File: config.mk
export PLATFORM = asap7
export DESIGN_NAME = counter_ctrl_flat
export DESIGN_NICKNAME = d
export VERILOG_FILES = /design/src/rtl/counter_pkg.sv /design/src/rtl/counter_ctrl_if.sv /design/src/rtl/counter_ctrl_tick_gen.sv /design/src/rtl/counter_ctrl.sv /design/src/flat_wrapper.sv
export SDC_FILE = /design/constraint.sdc
export NUM_CORES = 1
export LEC_CHECK = 0
export ABC_AREA = 0
export BUFFER_PORTS_ARGS = -buffer_cell BUFx2_ASAP7_75t_R
export CAP_MARGIN = 20
export CORE_MARGIN = 1.5
export CORE_UTILIZATION = 45
export CORNER = BC
export DETAILED_ROUTE_END_ITERATION = 10
export PLACE_DENSITY = 0.76
export SYNTH_ARGS = -nofsm -noshare
export SYNTH_HDL_FRONTEND = slang
export SYNTH_SLANG_ARGS = --single-unit
File: constraint.sdc
# times in ps, capacitances in fF
create_clock -name clk1 -period 190 [get_ports clk1]
set_input_delay 38 -clock clk1 [delete_from_list [all_inputs] [get_ports clk1]]
set_output_delay 38 -clock clk1 [all_outputs]
set_load 3 [all_outputs]
File: src/rtl/counter_pkg.sv
// Shared encodings for the counter controller slice.
// Command ops, FSM states and the packed step pair.
package counter_pkg;

  typedef enum logic [1:0] {
    OP_START = 2'b00,
    OP_STOP  = 2'b01,
    OP_CLEAR = 2'b10,
    OP_LOAD  = 2'b11
  } op_e;

  typedef enum logic {
    ST_IDLE = 1'b0,
    ST_RUN  = 1'b1
  } state_e;

  typedef struct packed {
    logic [3:0] step2;
    logic [3:0] step1;
  } steps_t;

endpackage

File: src/rtl/counter_ctrl_if.sv
// Command handshake bundle for counter_ctrl.
// Master offers ops; slave answers with cmd_ready.
interface counter_ctrl_if;
  import counter_pkg::*;

  logic       cmd_valid;
  logic       cmd_ready;
  op_e        cmd_op;
  logic [7:0] cmd_data;

  modport master (
    output cmd_valid,
    output cmd_op,
    output cmd_data,
    input  cmd_ready
  );

  modport slave (
    input  cmd_valid,
    input  cmd_op,
    input  cmd_data,
    output cmd_ready
  );

endinterface

File: src/rtl/counter_ctrl_tick_gen.sv
// Prescaler: counts 0..DIV-1 while enabled.
// wrap flags the edge on which DIV-1 rolls to 0.
module tick_gen #(
  parameter int DIV = 1000000
) (
  input  logic clk1,
  input  logic rst_n,
  input  logic en,
  input  logic clr,
  output logic wrap
);

  localparam int W = $clog2(DIV);
  localparam logic [W-1:0] LAST = W'(DIV - 1);

  logic [W-1:0] cnt;

  assign wrap = en & (cnt == LAST);

  // Count while enabled, hold otherwise; clear wins.
  always_ff @(posedge clk1 or negedge rst_n) begin
    if (!rst_n) begin
      cnt <= '0;
    end else if (clr) begin
      cnt <= '0;
    end else if (en) begin
      cnt <= wrap ? '0 : cnt + 1'b1;
    end
  end

endmodule

File: src/rtl/counter_ctrl.sv
// Two-channel stepped counter driven by a prescaler.
// IDLE/RUN FSM, step regs and a one-deep LOAD buffer.
module counter_ctrl
  import counter_pkg::*;
#(
  parameter int DIV       = 1000000,
  parameter int STEP1_RST = 1,
  parameter int STEP2_RST = 4
) (
  input  logic           clk1,
  input  logic           rst_n,
  counter_ctrl_if.slave  cmd,
  output logic [7:0]     out_1,
  output logic [7:0]     out_2,
  output logic           running,
  output logic           tick
);

  localparam steps_t STEPS_RST = '{
    step2: 4'(STEP2_RST),
    step1: 4'(STEP1_RST)
  };

  state_e state;
  steps_t steps;
  steps_t pend;
  logic   pend_v;
  logic   acc;
  logic   wrap;
  logic   do_start;
  logic   do_stop;
  logic   do_clr;
  logic   do_load;
  logic   in_run;

  // A pending LOAD stalls every op until its wrap.
  assign cmd.cmd_ready = ~pend_v;
  assign acc    = cmd.cmd_valid & ~pend_v;
  assign in_run = (state == ST_RUN);

  assign do_start = acc & (cmd.cmd_op == OP_START);
  assign do_stop  = acc & (cmd.cmd_op == OP_STOP);
  assign do_clr   = acc & (cmd.cmd_op == OP_CLEAR);
  assign do_load  = acc & (cmd.cmd_op == OP_LOAD);

  tick_gen #(
    .DIV (DIV)
  ) u_tick_gen (
    .clk1  (clk1),
    .rst_n (rst_n),
    .en    (in_run),
    .clr   (do_clr),
    .wrap  (wrap)
  );

  // FSM, channel counters, steps and LOAD buffer.
  always_ff @(posedge clk1 or negedge rst_n) begin
    if (!rst_n) begin
      state   <= ST_IDLE;
      running <= 1'b0;
      out_1   <= '0;
      out_2   <= '0;
      tick    <= 1'b0;
      steps   <= STEPS_RST;
      pend    <= '0;
      pend_v  <= 1'b0;
    end else begin
      tick <= 1'b0;
      if (do_clr) begin
        out_1 <= '0;
        out_2 <= '0;
      end else if (wrap) begin
        out_1 <= out_1 + {4'h0, steps.step1};
        out_2 <= out_2 + {4'h0, steps.step2};
        tick  <= 1'b1;
      end

      if (wrap && pend_v) begin
        steps <= pend;
      end else if (do_load && !in_run) begin
        steps <= steps_t'(cmd.cmd_data);
      end

      if (do_load && in_run) begin
        pend   <= steps_t'(cmd.cmd_data);
        pend_v <= 1'b1;
      end else if (do_stop || wrap) begin
        pend_v <= 1'b0;
      end

      if (do_start) begin
        state   <= ST_RUN;
        running <= 1'b1;
      end else if (do_stop) begin
        state   <= ST_IDLE;
        running <= 1'b0;
      end
    end
  end

endmodule
File: src/flat_wrapper.sv
// flat-port wrapper written by rule: the top's interface ports become plain ports
module counter_ctrl_flat import counter_pkg::*;
#(
  parameter int DIV       = 1000000,
  parameter int STEP1_RST = 1,
  parameter int STEP2_RST = 4
)
  (clk1, rst_n, out_1, out_2, running, tick, cmd_cmd_valid, cmd_cmd_op, cmd_cmd_data, cmd_cmd_ready);
  counter_ctrl_if cmd_i ();
  input  logic clk1;
  input  logic rst_n;
  output logic [7:0] out_1;
  output logic [7:0] out_2;
  output logic running;
  output logic tick;
  input wire logic [$bits(cmd_i.cmd_valid)-1:0] cmd_cmd_valid;
  input wire logic [$bits(cmd_i.cmd_op)-1:0] cmd_cmd_op;
  input wire logic [$bits(cmd_i.cmd_data)-1:0] cmd_cmd_data;
  output wire logic [$bits(cmd_i.cmd_ready)-1:0] cmd_cmd_ready;
  assign cmd_i.cmd_valid = cmd_cmd_valid;
  assign cmd_i.cmd_op = cmd_cmd_op;
  assign cmd_i.cmd_data = cmd_cmd_data;
  assign cmd_cmd_ready = cmd_i.cmd_ready;
  counter_ctrl #(.DIV(DIV), .STEP1_RST(STEP1_RST), .STEP2_RST(STEP2_RST)) u_core (.clk1(clk1), .rst_n(rst_n), .cmd(cmd_i), .out_1(out_1), .out_2(out_2), .running(running), .tick(tick));
endmodule
# After elaboration in Yosys (flattened, before gate mapping)
# Index checks and enable logic that the tools add are counted.
[word_totals]
register_bits = 55
inputBits = 13
output_inout_bits = 19
[op_classes]
add_sub_neg = 3
n_eq_ne = 4
n_mux = 15
bitwise = 7
reduce_logical = 11
[ops]
columns = ["op", "count"]
rows = [
  ["$mux W20", 3],
  ["$mux W8", 6],
  ["$add A20 B1 Y20 const B", 1],
  ["$eq A20 B20 Y1 const B", 1],
  ["$add A8 B4 Y8", 2],
  ["$reduce_bool A2 Y1", 5],
  ["$and A1 B1 Y1", 6],
  ["$mux W1", 6],
  ["$eq A2 B2 Y1 const B", 2],
  ["$logic_and A1 B1 Y1", 3],
  ["$eq A2 B1 Y1 const B", 1],
  ["$logic_not A2 Y1", 1],
  ["$logic_not A1 Y1", 1],
  ["$logic_or A1 B1 Y1", 1],
  ["$not A1 Y1", 1],
]

# Longest topological paths before layout
# Gate-level depths: netlist (run 1).
[logic_depth]
ltp_word = 6
depth_mapped = 8
mapped_depth_nobuf = 7

# Modules after synthesis
# Synthesis (run 1) repeated with hierarchy kept, for this count alone.
[unflattened]
cells_unflattened = 326
hier_area_um2 = 46.554
[modules_own_cells]
columns = ["module", "n_inst", "cells_per_inst", "area_per_inst_um2", "seq_area_each_um2"]
rows = [
  ["counter_ctrl", 1, 211, 29.393, 13.268],
  ["tick_gen", 1, 115, 17.161, 7.582],
]

# Least setup slack after synthesis (run 1)
# Ideal clock, no wire load.
[synth_path]
path_kind = "reg-to-reg"
startpoint = "register u_core.out_1[0]"
endpoint = "register u_core.out_1[7]"
setup_time_ps = 5.1
arrival_time_ps = 210.2
required_time_ps = 184.9
setup_slack_ps = -25.3
stages_incl_launch_ff = 9
period_less_slack_ps = 215.3
cell_sequence = "DFFASRHQNx1 -> BUFx2 -> NOR2x1 -> FAx1 -> MAJx2 -> OA21x2 -> OR5x1 -> OR4x1 -> AND3x1"
[synth_via]
elab_chain_cells = 3
[synth_lines]
columns = ["element", "line", "rtl"]
rows = [
  ["start: declaration", "counter_ctrl.sv:13", "output logic [7:0] out_1,"],
  ["start signal: assignment", "counter_ctrl.sv:73", "out_1 <= out_1 + {4'h0, steps.step1};"],
  ["$add A8 B4 Y8", "counter_ctrl.sv:73", ""],
  ["$mux W8", "counter_ctrl.sv:72", "end else if (wrap) begin"],
  ["$mux W8", "counter_ctrl.sv:69", "if (do_clr) begin"],
]
# No other way between the ends. The select of a mux whose other input is x is not followed.
# A chain may end at the register's enable or synchronous reset.

# Worst setup path in the final report (run 1)
[layout_path]
startpoint = "register u_core.u_tick_gen.cnt[3]"
endpoint = "register u_core.u_tick_gen.cnt[18]"
[layout_via]
elab_chain_cells = 5
word_cells_on_any_way = 6
cone_classes = "add/sub (1); eq/ne (1); mux (3); bitwise (1)"
[layout_lines]
columns = ["element", "line", "rtl"]
rows = [
  ["start: declaration", "counter_ctrl_tick_gen.sv:16", "logic [W-1:0] cnt;"],
  ["start signal: assignment", "counter_ctrl_tick_gen.sv:27", "cnt <= wrap ? '0 : cnt + 1'b1;"],
  ["parallel branches: the longest is 2 deep, another holds $add A20 B1 Y20", "-", ""],
  ["$mux W20 (*)", "counter_ctrl_tick_gen.sv:27", ""],
  ["$mux W20 (*)", "counter_ctrl_tick_gen.sv:26", "end else if (en) begin"],
  ["$mux W20 (*)", "counter_ctrl_tick_gen.sv:24", "end else if (clr) begin"],
]
# Every way passes the cells marked *. The select of a mux whose other input is x is not followed.

==> results by stage, run 1 <==
Worst setup path:
- The category of the critical setup timing path is reg2reg.
- The endpoint identified for the worst register-to-register timing path is u_core.u_tick_gen.cnt[18]$_DFFE_PN0P_.
- Data on the critical path is required at its endpoint by between 200 and 250 ps.
- The setup slack of the most critical reg-to-reg path is -19 ps.
- In this run the critical register-to-register path is launched from u_core.u_tick_gen.cnt[3]$_DFFE_PN0P_.
- The worst setup path is launched from a flop.
- The logic depth of the worst register-to-register path is 6.
- The endpoint arrival time on the critical path is 252 ps.
- The biggest fanout along the worst timing path is 5.
- The kind of end point of the critical path is a flop.

CTS:
- The root buffer cell is BUFx2_ASAP7_75t_R.
- Clock tree synthesis inserted a total of 5 buffers.
- The H-tree was split into 2 levels.
- Clock-pin slew was measured on the worst setup and hold paths at 39 ps.
- TritonCTS built the clock tree.
- The sink count of the clock tree is 55.
- The clock latency of the later-clocked register in the worst-skew pair is around 45 ps.
- The clock passes through at most 2 buffers.

STA:
- The headroom to the max-slew limit is around 70%.
- The actual slew at the worst max-slew pin is 95.1 ps.
- Setup repair after global routing could not meet its margin everywhere.
- Setup slack on the critical path of the routed design comes to -18.6 ps.
- The number of failing hold endpoints at the final stage is 0.
- The number of pins with negative max-slew slack in the final report is 0.
- The final clock skew is 4.95 ps.
- The number of setup violations in the final report is 37.
- In the finished design, the share of the clock period the worst path needs comes to 110%.
- For this run, the top clock speed supported by timing is 4790 MHz.
- The final critical-path required period is approximately 210 ps.

Die:
- The floorplan step set the die width to between 10 and 15 µm.
- The number of placement rows is 36.
- The die covers 170 µm².
- For this configuration, the core starts out at a cell density of 46.6%.
- The standard cell core area is 97.1 µm².
- The die is 13.0 µm tall.
- In this run the count of I/O pins placed on the die edge is 32.

Placed design:
- At the end of routability-driven placement, the weighted congestion stood at between 0.5 and 0.6.
- The post-detailed-placement half-perimeter wirelength is 666 µm.
- In this run, placement finished with an instance count of 515.
- The number of port buffers is 31.
- The placement-stage cell area is 57.1 µm².

Layout:
- The repair_antennas step left the layout with diodes totalling 0.
- Leaving out fill and tap cells, the most frequent cell in the layout is BUFx3_ASAP7_75t_R.
- The area growth from synthesis to layout is 33.8%.
- The number of fillers in the final layout is 487.
- Of the cells placed in the final design, the portion with a size suffix greater than 1 is 42.5%.
- The layout net count is 489.
- The library cells used most frequently in the layout, excluding fill and tap cells, are 66 x BUFx3_ASAP7_75t_R, 55 x DFFASRHQNx1_ASAP7_75t_R, 55 x TIEHIx1_ASAP7_75t_R.
- Excluding fillers, the count of instances in the completed layout stands at 547.
- Once layout is done, the placed cells without fillers occupy approximately 61 µm².

Yosys:
- The number of synthesized register bits is 55.
- The gate count after technology mapping is 310.
- The number of distinct library cells after synthesis is 30.
- The share of flip-flops with an asynchronous set or reset after synthesis is 100%.
- The most instantiated flip-flop cell in the synthesis netlist is DFFASRHQNx1_ASAP7_75t_R.
- In this run the cell area of the synthesized design comes to 45.2 µm².
- The average cell area after synthesis is 0.146 µm².
- For this run, the number of Yosys warnings is 1.
- The portion of the post-synthesis area used by sequential elements is 46.1%.

Routing:
- The routed layout has approximately 3,500 vias.
- For this run, design rule violations remaining after detail routing come to 0.
- The wire length on M2 is ~340 µm.
- After the first detailed-routing iteration, the DRC count stood at 49.
- The residual antenna-violating net count after detailed routing is 0.
- After detailed routing, the M4 layer carries 79 µm of wire.
- The total wire length is between 900 and 1000 µm.
- Before antenna repair, the detailed router went through 3 iterations.
- Dividing the detail-routed wire length by the instance count gives 1.65 µm.
- After detailed routing, the M3 layer carries 463 µm of wire.
- The post-detailed-route via-to-cell ratio is 6.34.

Global routing:
- The global-route wire length before repair is 1460 µm.
- The overall overflow remaining after global route is 0.
- The total track usage is 6.56%.
- The via count of the first global-routing pass is between 3,000 and 4,000.
- The maximum number of pins on one net before global-route repair is 26.

Pwr:
- Across the VDD grid, the largest voltage drop is 0.00654 V.
- The power density normalized to cell area is 23,100 nW/µm².
- The leakage power is between 30 and 40 nW.
- The power after layout is 1.40 mW.

Flow run:
- The tool flagged a number of max-cap violations equal to 0.

Run status:
- The final reports fail on setup timing.
- The run finished, with violations left.

Min path:
- The class of the most critical hold timing path is in2reg.
- The hold-critical path endpoint is u_core.running$_DFFE_PN0P_.
- Counting instances, the worst hold path has a depth of 3.
- In this run the most critical hold path is launched from cmd_cmd_op[1].
==> worst max path at each step <==
stage | from | end
finish | u_core.u_tick_gen.cnt[3]$_DFFE_PN0P_ | u_core.u_tick_gen.cnt[18]$_DFFE_PN0P_
global route | u_core.out_1[0]$_DFFE_PN0P_ | u_core.out_1[7]$_DFFE_PN0P_
CTS | u_core.steps[4]$_DFFE_PN0P_ | u_core.out_2[7]$_DFFE_PN0P_
detailed placement | u_core.steps[5]$_DFFE_PN0P_ | u_core.out_2[7]$_DFFE_PN0P_
global placement | u_core.steps[5]$_DFFE_PN0P_ | u_core.out_2[7]$_DFFE_PN0P_
floorplan | u_core.out_1[0]$_DFFE_PN0P_ | u_core.out_1[7]$_DFFE_PN0P_
==> cells in the mapped netlist, types with 2 or more instances <==
cell type,number,area [µm²]
XOR2x2_ASAP7_75t_R,8,1.28
AND5x1_ASAP7_75t_R,6,0.700
NOR2x1_ASAP7_75t_R,14,1.22
OA21x2_ASAP7_75t_R,9,0.919
AND3x1_ASAP7_75t_R,24,2.10
NOR3x1_ASAP7_75t_R,2,0.321
OR2x2_ASAP7_75t_R,10,0.875
BUFx2_ASAP7_75t_R,10,0.729
MAJx2_ASAP7_75t_R,2,0.262
DFFASRHQNx1_ASAP7_75t_R,55,20.8
OA211x2_ASAP7_75t_R,3,0.350
OR4x1_ASAP7_75t_R,15,1.53
AND4x1_ASAP7_75t_R,4,0.408
BUFx3_ASAP7_75t_R,2,0.175
AND2x2_ASAP7_75t_R,15,1.31
XNOR2x2_ASAP7_75t_R,4,0.642
INVx1_ASAP7_75t_R,38,1.66
AO31x2_ASAP7_75t_R,2,0.467
NAND2x1_ASAP7_75t_R,15,1.31
AO22x1_ASAP7_75t_R,8,1.05
NAND3x1_ASAP7_75t_R,4,0.642
AO21x1_ASAP7_75t_R,17,1.49
FAx1_ASAP7_75t_R,2,0.408
OR3x1_ASAP7_75t_R,19,1.66
OA31x2_ASAP7_75t_R,3,0.656
OR5x1_ASAP7_75t_R,2,0.233
OAI21x1_ASAP7_75t_R,14,1.63
==> metrics by stage <==
| step | setup WS (ps) | hold slack [ps] | utilization (%) | setup TNS [ps] |
|---|---|---|---|---|
| final | -18.6 | 10.7 | 62.3 | -439 |
| after global routing | -23.3 | 7.69 | 62.3 | -599 |
| after CTS | -20.0 | 0.316 | 61.0 | -399 |
| after detailed placement | -21.8 | 50.8 | 58.8 | -319 |
| after global placement | -18.2 | 50.8 | 58.8 | -252 |
| after floorplan | -21.0 | 12.2 | - | -358 |
==> area by class of cell <==
type | instances | area [µm²] | share of cell area (%)
tie | 55 | 2.41 | 3.97
clock buffer | 5 | 0.365 | 0.602
sequential | 55 | 20.8 | 34.4
timing repair buffer | 115 | 10.1 | 16.6
clock inverter | 3 | 0.292 | 0.482
tap | 72 | 2.10 | 3.47
multi-input combinational | 204 | 22.7 | 37.5
inverter | 38 | 1.72 | 2.84
==> report_power, final <==
| part | switching [mW] | total [mW] | internal (mW) |
|---|---|---|---|
| Combinational | 0.299 | 0.640 | 0.341 |
| Sequential | 0.0826 | 0.550 | 0.468 |
| Clock | 0.156 | 0.207 | 0.0510 |
==> what timing repair did <==
item | in CTS | in global routing
endpoints found under the hold margin | 2 | 8
resized for setup | 12 | 11
gates cloned | 2 | 0
endpoints found under the setup margin | 37 | 40
setup buffers | 8 | 5
hold buffers | 1 | 8
pin swaps | 27 | 14
==> kinds of logic (layout without fill, tap and decap cells) <==
family,after synthesis,count (layout),synth area share (%)
and+or+nand+nor,131,132,27.6
xor gates and xnor gates,12,12,4.26
DFF,55,55,46.1
buffers and inverters,51,161,6.00
adders and majority gates,4,4,1.48
AOI/OAI and AO/OA,56,56,14.5
other,1,55,0.0967
==> flip-flops by register name, indices dropped and copies added (netlist names) <==
signal	count
u_core.out_1	8
u_core.out_2	8
u_core.pend	8
u_core.pend_v	1
u_core.running	1
u_core.steps	8
u_core.tick	1
u_core.u_tick_gen.cnt	20
==> worst max-delay path, stage by stage, from the launching register on <==
cell and delay, ps:
DFFASRHQNx1_ASAP7_75t_R 50, OR4x1_ASAP7_75t_R 36, OR3x1_ASAP7_75t_R 26, OR3x2_ASAP7_75t_R 33, BUFx3_ASAP7_75t_R 18, AND2x4_ASAP7_75t_R 16, OA211x2_ASAP7_75t_R 26
==> routing by layer <==
layer  vias to the layer above  part of all wire, %  GRT usage (%)
M6                           0                    0              0
M5                           0                  1.9           1.57
M3                         181                   51           13.7
M4                          17                  8.8           1.57
M1                        1333                    -              -
M7                           -                    0              0
M2                        1939                   38           15.0
Power figures use the tool's default switching activity.
==> inputs of run 2 (changes only) <==
--- a/config.mk
+++ b/config.mk
@@ -9,10 +9,11 @@
 export BUFFER_PORTS_ARGS = -buffer_cell BUFx2_ASAP7_75t_R
 export CAP_MARGIN = 20
 export CORE_MARGIN = 1.5
-export CORE_UTILIZATION = 45
+export CORE_UTILIZATION = 40
 export CORNER = BC
 export DETAILED_ROUTE_END_ITERATION = 10
-export PLACE_DENSITY = 0.76
+export PLACE_DENSITY = 0.7
+export RECOVER_POWER = 50
 export SYNTH_ARGS = -nofsm -noshare
 export SYNTH_HDL_FRONTEND = slang
 export SYNTH_SLANG_ARGS = --single-unit
==> results by stage, run 2 (synthesis gave the netlist of run 1 again) <==
Routing:
- The post-detailed-route via-to-cell ratio is 6.20 (-2.3%).
- The iteration count of the initial detailed-routing pass is 4 (+1).
- The M3 layer wire length in the routed design is 467 µm (+0.86%).
- The total wire length is 924 µm (+2.6%).
- The wire length on M2 is 351 µm (+2.9%).
- The routed length per placed instance came to 1.67 µm (+1.3%).
- The number of vias after detailed routing is 3,435 (-1.0%).
- The DRC violation total after the first TritonRoute iteration is 75 (+53%).
- The post-detailed-route DRC marker count is 0 (unchanged).
- The residual antenna-violating net count after detailed routing is 0 (unchanged).
- The wire length on M4 came to 81 µm (+2.5%).

Worst setup path:
- The kind of end point of the critical path is a flop.
- The biggest fanout along the worst timing path is 8 (+3).
- The data required time of the worst path is 223 ps (-11 ps).
- The type of element launching the critical path is a flop.
- The endpoint arrival time on the critical path is 242 ps (-10 ps).
- By startpoint and endpoint, the worst setup path is classified as reg2reg.

STA:
- The number of failing hold endpoints at the final stage was 0 (unchanged).
- Setup repair after global routing could not meet its margin everywhere.
- The maximum clock frequency came to 4770 MHz (-0.52%).
- The headroom to the max-slew limit came to 76.3% (+6.1 points).
- The actual slew at the worst max-slew pin was 75.7 ps (-19.4 ps).
- The number of setup violations in the final report is 39 (+5.4%).
- The smallest setup slack after layout is -19.7 ps (-1.09 ps).
- The part of the cycle the worst path needs is 110% (+0.58 points).
- The number of pins with negative max-slew slack in the final report was 0 (unchanged).
- The final critical-path required period is 210 ps (+1.09 ps).
- The final clock skew is 5.64 ps (+0.686 ps).

Placed design:
- The placed instance count is 515 (unchanged).
- The post-detailed-placement half-perimeter wirelength is 677 µm (+1.7%).
- The number of port buffers is 31 (unchanged).
- The placer's final routability congestion estimate is 0.542 (+1.8%).
- The placement-stage cell area was 56.7 µm² (-0.61%).

Run status:
- The run finished, with violations left.
- The final reports fail on setup timing.

CTS:
- The H-tree depth was 2 (unchanged).
- The clock-pin transition on the worst setup and hold timing paths is 41 ps (+2 ps).
- The number of buffers between clock root and the deepest sink is 2 (unchanged).
- The sink count of the clock tree is 55 (unchanged).
- The clock latency of the later-clocked register in the worst-skew pair is 47 ps (+2 ps).
- TritonCTS built the clock tree.
- The cell sitting at the root of the clock tree is a BUFx2_ASAP7_75t_R.
- The total clock buffers created by CTS is 5 (unchanged).

Global routing:
- The overall overflow remaining after global route was 0 (unchanged).
- The total track usage is 6.26% (-0.30 points).
- The global-route wire length before repair came to 1520 µm (+3.6%).
- The via count of the first global-routing pass is 3,148 (-1.2%).
- The maximum number of pins on one net before global-route repair is 23 (-12%).

Layout:
- The final non-filler cell total came to 554 (+1.3%).
- The diode insertion count for antenna repair came to 0 (unchanged).
- Counting flops per register, the top entry is u_core.u_tick_gen.cnt.
- The flip-flop count of the largest register, all copies and words added is 20 (unchanged).
- The post-route standard cell area excluding fillers is 61.1 µm² (+0.89%).
- The final design utilization is 56.2% (-6.1 points).
- The share of final-layout standard cells stronger than drive strength 1 came to 43.1% (+0.57 points).
- Leaving out fill and tap cells, the most frequent cells in the layout are 71 x BUFx3_ASAP7_75t_R, 55 x DFFASRHQNx1_ASAP7_75t_R, 55 x TIEHIx1_ASAP7_75t_R.
- The layout overhead on the synthesized area is 35.0%.
- The area taken by multi-input logic gates came to 22.7 µm² (unchanged).
- The sequential standard cell area came to 20.8 µm² (unchanged).
- The layout net count is 492 (+0.61%).
- The library cell used most frequently in the layout, excluding fill and tap cells, is BUFx3_ASAP7_75t_R.
- The number of fillers in the final layout is 575 (+18%).

Die:
- The overall die width was 13.6 µm (+4.7%).
- The total die area came to 186 µm² (+9.6%).
- The standard cell core area is 109 µm² (+12%).
- The initial standard-cell utilization of the core is 41.6% (-4.9 points).
- The total I/O pin count was 32 (unchanged).
- The number of placement rows is 38 (+5.6%).
- The height of the die came to 13.6 µm (+4.7%).

Pwr:
- The power after layout was 1.41 mW (+0.77%).
- The power density normalized to cell area is 23,000 nW/µm² (-0.12%).
- The peak supply drop is 0.00706 V (+7.9%).
- The leakage power was 37.2 nW (+0.20%).

Min path:
- The class of the most critical hold timing path is in2async.

Flow run:
- The max-cap violation count is 0 (unchanged).
run 2: cell types whose count changed in the layout (fill, tap and decap cells not counted), sizes merged:
cell     previous run  this run
BUF               120       123
CKINVDC             0         1
INV                41        40
run 2: worst max-delay path: stages (launching register included):
cell and delay (ps):
DFFASRHQNx1_ASAP7_75t_R 49, OR4x1_ASAP7_75t_R 36, OR3x1_ASAP7_75t_R 29, OR3x2_ASAP7_75t_R 34, BUFx6f_ASAP7_75t_R 19, OAI21x1_ASAP7_75t_R 9, AND3x1_ASAP7_75t_R 18
run 2: path summary, 6_finish.rpt:
path                                                      start                           to  slack, ps  cells after the start
hold reg to reg                     u_core.out_2[4]$_DFFE_PN0P_  u_core.out_2[4]$_DFFE_PN0P_         52                      2
max in group asynchronous                                 rst_n  u_core.out_2[7]$_DFFE_PN0P_        124                      3
min in group clk1                                 cmd_cmd_op[1]   u_core.running$_DFFE_PN0P_          8                      3
hold / removal                                            rst_n   u_core.running$_DFFE_PN0P_          5                      2
setup / recovery           u_core.u_tick_gen.cnt[3]$_DFFE_PN0P_  u_core.out_1[0]$_DFFE_PN0P_        -20                      6
setup reg to reg           u_core.u_tick_gen.cnt[3]$_DFFE_PN0P_  u_core.out_1[0]$_DFFE_PN0P_        -20                      6
run 2: layout make-up:
| class | count | share of cell area (%) |
|---|---|---|
| tap | 76 | 3.63 |
| clock inverter | 3 | 0.860 |
| timing repair buffer | 118 | 16.8 |
| clock buffer | 5 | 0.597 |
| inverter | 38 | 2.82 |
| multi-input combinational | 204 | 37.2 |
| tie | 55 | 3.94 |
| sequential | 55 | 34.1 |
run 2: stage by stage:
stage	worst slack [ps]	setup TNS (ps)	hold WS [ps]
2_1_floorplan	-21.0	-358	12.2
3_3_place_gp	-24.3	-342	50.6
3_5_place_dp	-26.8	-383	50.6
4_1_cts	-17.0	-433	5.95
5_1_grt	-24.5	-669	3.16
6_report	-19.7	-471	5.02
run 2: per-layer routing:
| layer | share of wire, % | track usage (%) | vias to the layer above |
|---|---|---|---|
| M5 | 2.4 | 1.58 | 0 |
| M7 | 0 | 0 | - |
| M3 | 51 | 12.7 | 192 |
| M6 | 0 | 0 | 0 |
| M1 | - | - | 1339 |
| M4 | 8.8 | 1.82 | 18 |
| M2 | 38 | 14.3 | 1886 |
run 2: timing repair:
action | CTS | global route
setup buffers | 10 | 9
setup endpoints to repair | 37 | 44
gates resized for setup | 10 | 18
pin swaps | 28 | 8
cloned | 3 | 0
hold buffers | 9 | 0
endpoints found under the hold margin | 25 | 0
run 2: power by group:
| part | switching, mW | total [mW] | internal (mW) |
|---|---|---|---|
| sequential | 0.0832 | 0.551 | 0.468 |
| clock | 0.162 | 0.215 | 0.0533 |
| combinational | 0.297 | 0.641 | 0.344 |
==> inputs of run 3 (changes only) <==
--- a/config.mk
+++ b/config.mk
@@ -12,7 +12,7 @@
 export CORE_UTILIZATION = 40
 export CORNER = BC
 export DETAILED_ROUTE_END_ITERATION = 10
-export PLACE_DENSITY = 0.7
+export PLACE_DENSITY = 0.63
 export RECOVER_POWER = 50
 export SYNTH_ARGS = -nofsm -noshare
 export SYNTH_HDL_FRONTEND = slang
==> constraint.sdc (replaced) <==
# times in ps, capacitances in fF
create_clock -name clk1 -period 190 [get_ports clk1]
set_input_delay 0 -clock clk1 [delete_from_list [all_inputs] [get_ports clk1]]
set_output_delay 0 -clock clk1 [all_outputs]
set_load 3 [all_outputs]
==> results by stage, run 3 (synthesis gave the netlist of run 1 again) <==
CTS:
- The CTS tree is done.
- The sink count of the clock tree came to 55 (unchanged).
- The clock-pin transition on the worst setup and hold timing paths is 35 ps (-6 ps).
- The H-tree depth is 2 (unchanged).
- Clock tree synthesis selected as its root buffer the cell BUFx2_ASAP7_75t_R.
- The clock latency of the later-clocked register in the worst-skew pair came to 44 ps (-4 ps).
- The number of buffers between clock root and the deepest sink came to 2 (unchanged).
- The total clock buffers created by CTS came to 5 (unchanged).

Routing:
- The M3 layer wire length in the routed design came to 439 µm (-6.0%).
- The wire length on M2 is 382 µm (+8.8%).
- The routed length per placed instance is 1.58 µm (-5.2%).
- The wire length on M4 is 74 µm (-8.6%).
- The residual antenna-violating net count after detailed routing is 0 (unchanged).
- The number of vias after detailed routing is 3,480 (+1.3%).
- The post-detailed-route via-to-cell ratio is 6.00 (-3.2%).
- The total wire length is 917 µm (-0.76%).
- The DRC violation total after the first TritonRoute iteration is 66 (-12%).
- The post-detailed-route DRC marker count is 0 (unchanged).
- The iteration count of the initial detailed-routing pass came to 2 (-2).

Layout:
- The diode insertion count for antenna repair was 0 (unchanged).
- The layout overhead on the synthesized area is 39.0%.
- Leaving out fill and tap cells, the most frequent cell in the layout is BUFx2_ASAP7_75t_R.
- The share of final-layout standard cells stronger than drive strength 1 came to 45.2% (+2.1 points).
- The register containing the most flip-flops in the final layout is u_core.u_tick_gen.cnt.
- The flip-flop count of the largest register, all copies and words added is 20 (unchanged).
- In the layout the commonest cells are 78 x BUFx2_ASAP7_75t_R, 65 x BUFx3_ASAP7_75t_R, 55 x DFFASRHQNx1_ASAP7_75t_R, 55 x TIEHIx1_ASAP7_75t_R, 35 x INVx1_ASAP7_75t_R.
- The layout net count is 518 (+5.3%).

Worst setup path:
- The number of buffers and inverters on the critical path was 1 (unchanged).
- The signal on the critical path passes through OR4x1, OR3x1, OR3x2, BUFx6f, OAI21x1, AND3x1.
- The startpoint of the most critical register-to-register path is u_core.u_tick_gen.cnt[3]$_DFFE_PN0P_.
- The endpoint arrival time on the critical path is 239 ps (-3 ps).
- The category of the critical setup timing path is reg2reg.
- The delay of the slowest cell on the worst path was 48 ps (about the same).
- Among cell families on the critical path, the largest total delay comes from simple AND/OR/NAND/NOR gates.
- The biggest fanout along the worst timing path is 5 (-3).
- The setup slack of the most critical reg-to-reg path is -19 ps (about the same).
- The data required time of the worst path was 220 ps (-3 ps).
- The kind of end point of the critical path is a flop.
- The destination of the worst register-to-register timing path is u_core.out_2[4]$_DFFE_PN0P_.
- The worst setup path startpoint is u_core.u_tick_gen.cnt[3]$_DFFE_PN0P_.
- The cell at the slowest stage of the critical path is DFFASRHQNx1_ASAP7_75t_R.
- The type of element launching the critical path is a flop.
- The logic depth of the worst register-to-register path is 6 (unchanged).

Pwr:
- The leakage power is 37.8 nW (+1.8%).
- The power density normalized to cell area came to 24,100 nW/µm² (+4.4%).
- The peak supply drop is 0.00842 V (+19%).

Min path:
- The worst hold path begins at cmd_cmd_data[4].
- The path with the worst hold slack has its endpoint at u_core.pend[4]$_DFFE_PN0P_.
- The class of the most critical hold timing path is in2reg.
- The cell depth of the worst min-delay path is 5.

Flow run:
- The max-cap violation count is 0 (unchanged).

STA:
- The number of pins with negative max-slew slack in the final report was 0 (unchanged).
- The final critical-path required period is 209 ps (-0.585 ps).
- The final clock skew is 4.10 ps (-1.54 ps).
- The actual slew at the worst max-slew pin is 115 ps (+39.3 ps).
- The maximum clock frequency was 4780 MHz (+0.28%).
- The smallest setup slack after layout came to -19.2 ps (+0.585 ps).
- The number of setup violations in the final report came to 37 (-5.1%).
- The post-route worst hold slack is 1.95 ps (-3.07 ps).
- The headroom to the max-slew limit is 64.1% (-12 points).
- The part of the cycle the worst path needs is 110% (-0.31 points).
- The number of failing hold endpoints at the final stage is 0 (unchanged).
- Setup repair after global routing could not meet its margin everywhere.
- The final total negative setup slack is -459 ps (+12.4 ps).

Die:
- The total I/O pin count is 32 (unchanged).
- The standard cell core area is 109 µm² (unchanged).
- The total die area is 186 µm² (unchanged).
- The overall die width is 13.6 µm (unchanged).
- The number of placement rows is 38 (unchanged).
- The height of the die is 13.6 µm (unchanged).
- The initial standard-cell utilization of the core is 41.6% (unchanged).

Global routing:
- The maximum number of pins on one net before global-route repair was 35 (+52%).
- The global-route wire length before repair is 1490 µm (-1.5%).
- The overall overflow remaining after global route was 0 (unchanged).
- The total track usage came to 6.09% (-0.17 points).
- The via count of the first global-routing pass was 3,233 (+2.7%).

Run status:
- The run finished, with violations left.
- The final reports fail on setup timing.

Placed design:
- The number of port buffers came to 31 (unchanged).
- The placer's final routability congestion estimate came to 0.528 (-2.7%).
- The post-detailed-placement half-perimeter wirelength is 645 µm (-4.8%).
[run 3: cell types whose count changed in the layout (fill, tap and decap cells not counted), sizes merged]
| cell | before | now |
|---|---|---|
| CKINVDC | 1 | 0 |
| BUF | 123 | 152 |
| INV | 40 | 38 |
[run 3: cell type report]
cell class / count / area [µm²]
clock buffer: 8 / 1.06
timing repair buffer: 144 / 11.9
multi-input combinational: 204 / 22.8
sequential: 55 / 20.8
tap: 76 / 2.22
tie: 55 / 2.41
inverter: 38 / 1.71
fill: 601 / 45.7
[run 3: metrics by stage]
step	setup slack (ps)	power [mW]	util (%)	area, µm²	cells
floorplan	-21.0	0.996	-	48.3	364
global placement	-18.5	1.15	52.4	56.9	516
detailed placement	-22.0	1.16	52.4	56.9	516
CTS	-18.4	1.50	56.7	61.5	565
global route	-22.7	1.57	57.9	62.9	580
finish	-19.2	1.51	57.9	62.9	580
[run 3: how the worst max path moves through the flow]
stage,end,slack [ps],depth (start not counted)
2_1_floorplan,u_core.out_1[7]$_DFFE_PN0P_,-21,8
3_3_place_gp,u_core.out_2[7]$_DFFE_PN0P_,-18,7
3_5_place_dp,u_core.out_2[7]$_DFFE_PN0P_,-22,7
4_1_cts,u_core.out_2[3]$_DFFE_PN0P_,-18,6
5_1_grt,u_core.out_2[0]$_DFFE_PN0P_,-23,6
6_report,u_core.out_2[4]$_DFFE_PN0P_,-19,6
[run 3: power by group]
| part | switching (mW) | internal, mW | leakage, nW |
|---|---|---|---|
| clock | 0.139 | 0.144 | 0.902 |
| sequential | 0.0827 | 0.468 | 5.84 |
| combinational | 0.302 | 0.377 | 31.1 |
[run 3: tightest hold or removal path: cells and delay by family]
kind | cells | cell delay, ps
compound gates | 1 | 14
buf+inv | 4 | 47
[run 3: layer usage]
| metal | vias up | global-route usage, % | part of all wire, % |
|---|---|---|---|
| M5 | 0 | 1.56 | 2.3 |
| M4 | 12 | 1.58 | 8.1 |
| M7 | - | 0 | 0 |
| M2 | 1922 | 14.9 | 42 |
| M6 | 0 | 0 | 0 |
| M3 | 156 | 11.7 | 48 |
| M1 | 1390 | - | - |
[run 3: timing repair]
item / 4_1_cts / 5_1_grt
setup buffers: 4 / 8
pin swaps: 20 / 17
hold buffers: 36 / 5
setup endpoints to repair: 35 / 37
endpoints found under the hold margin: 53 / 7
cloned: 1 / 2
gates resized for setup: 7 / 9
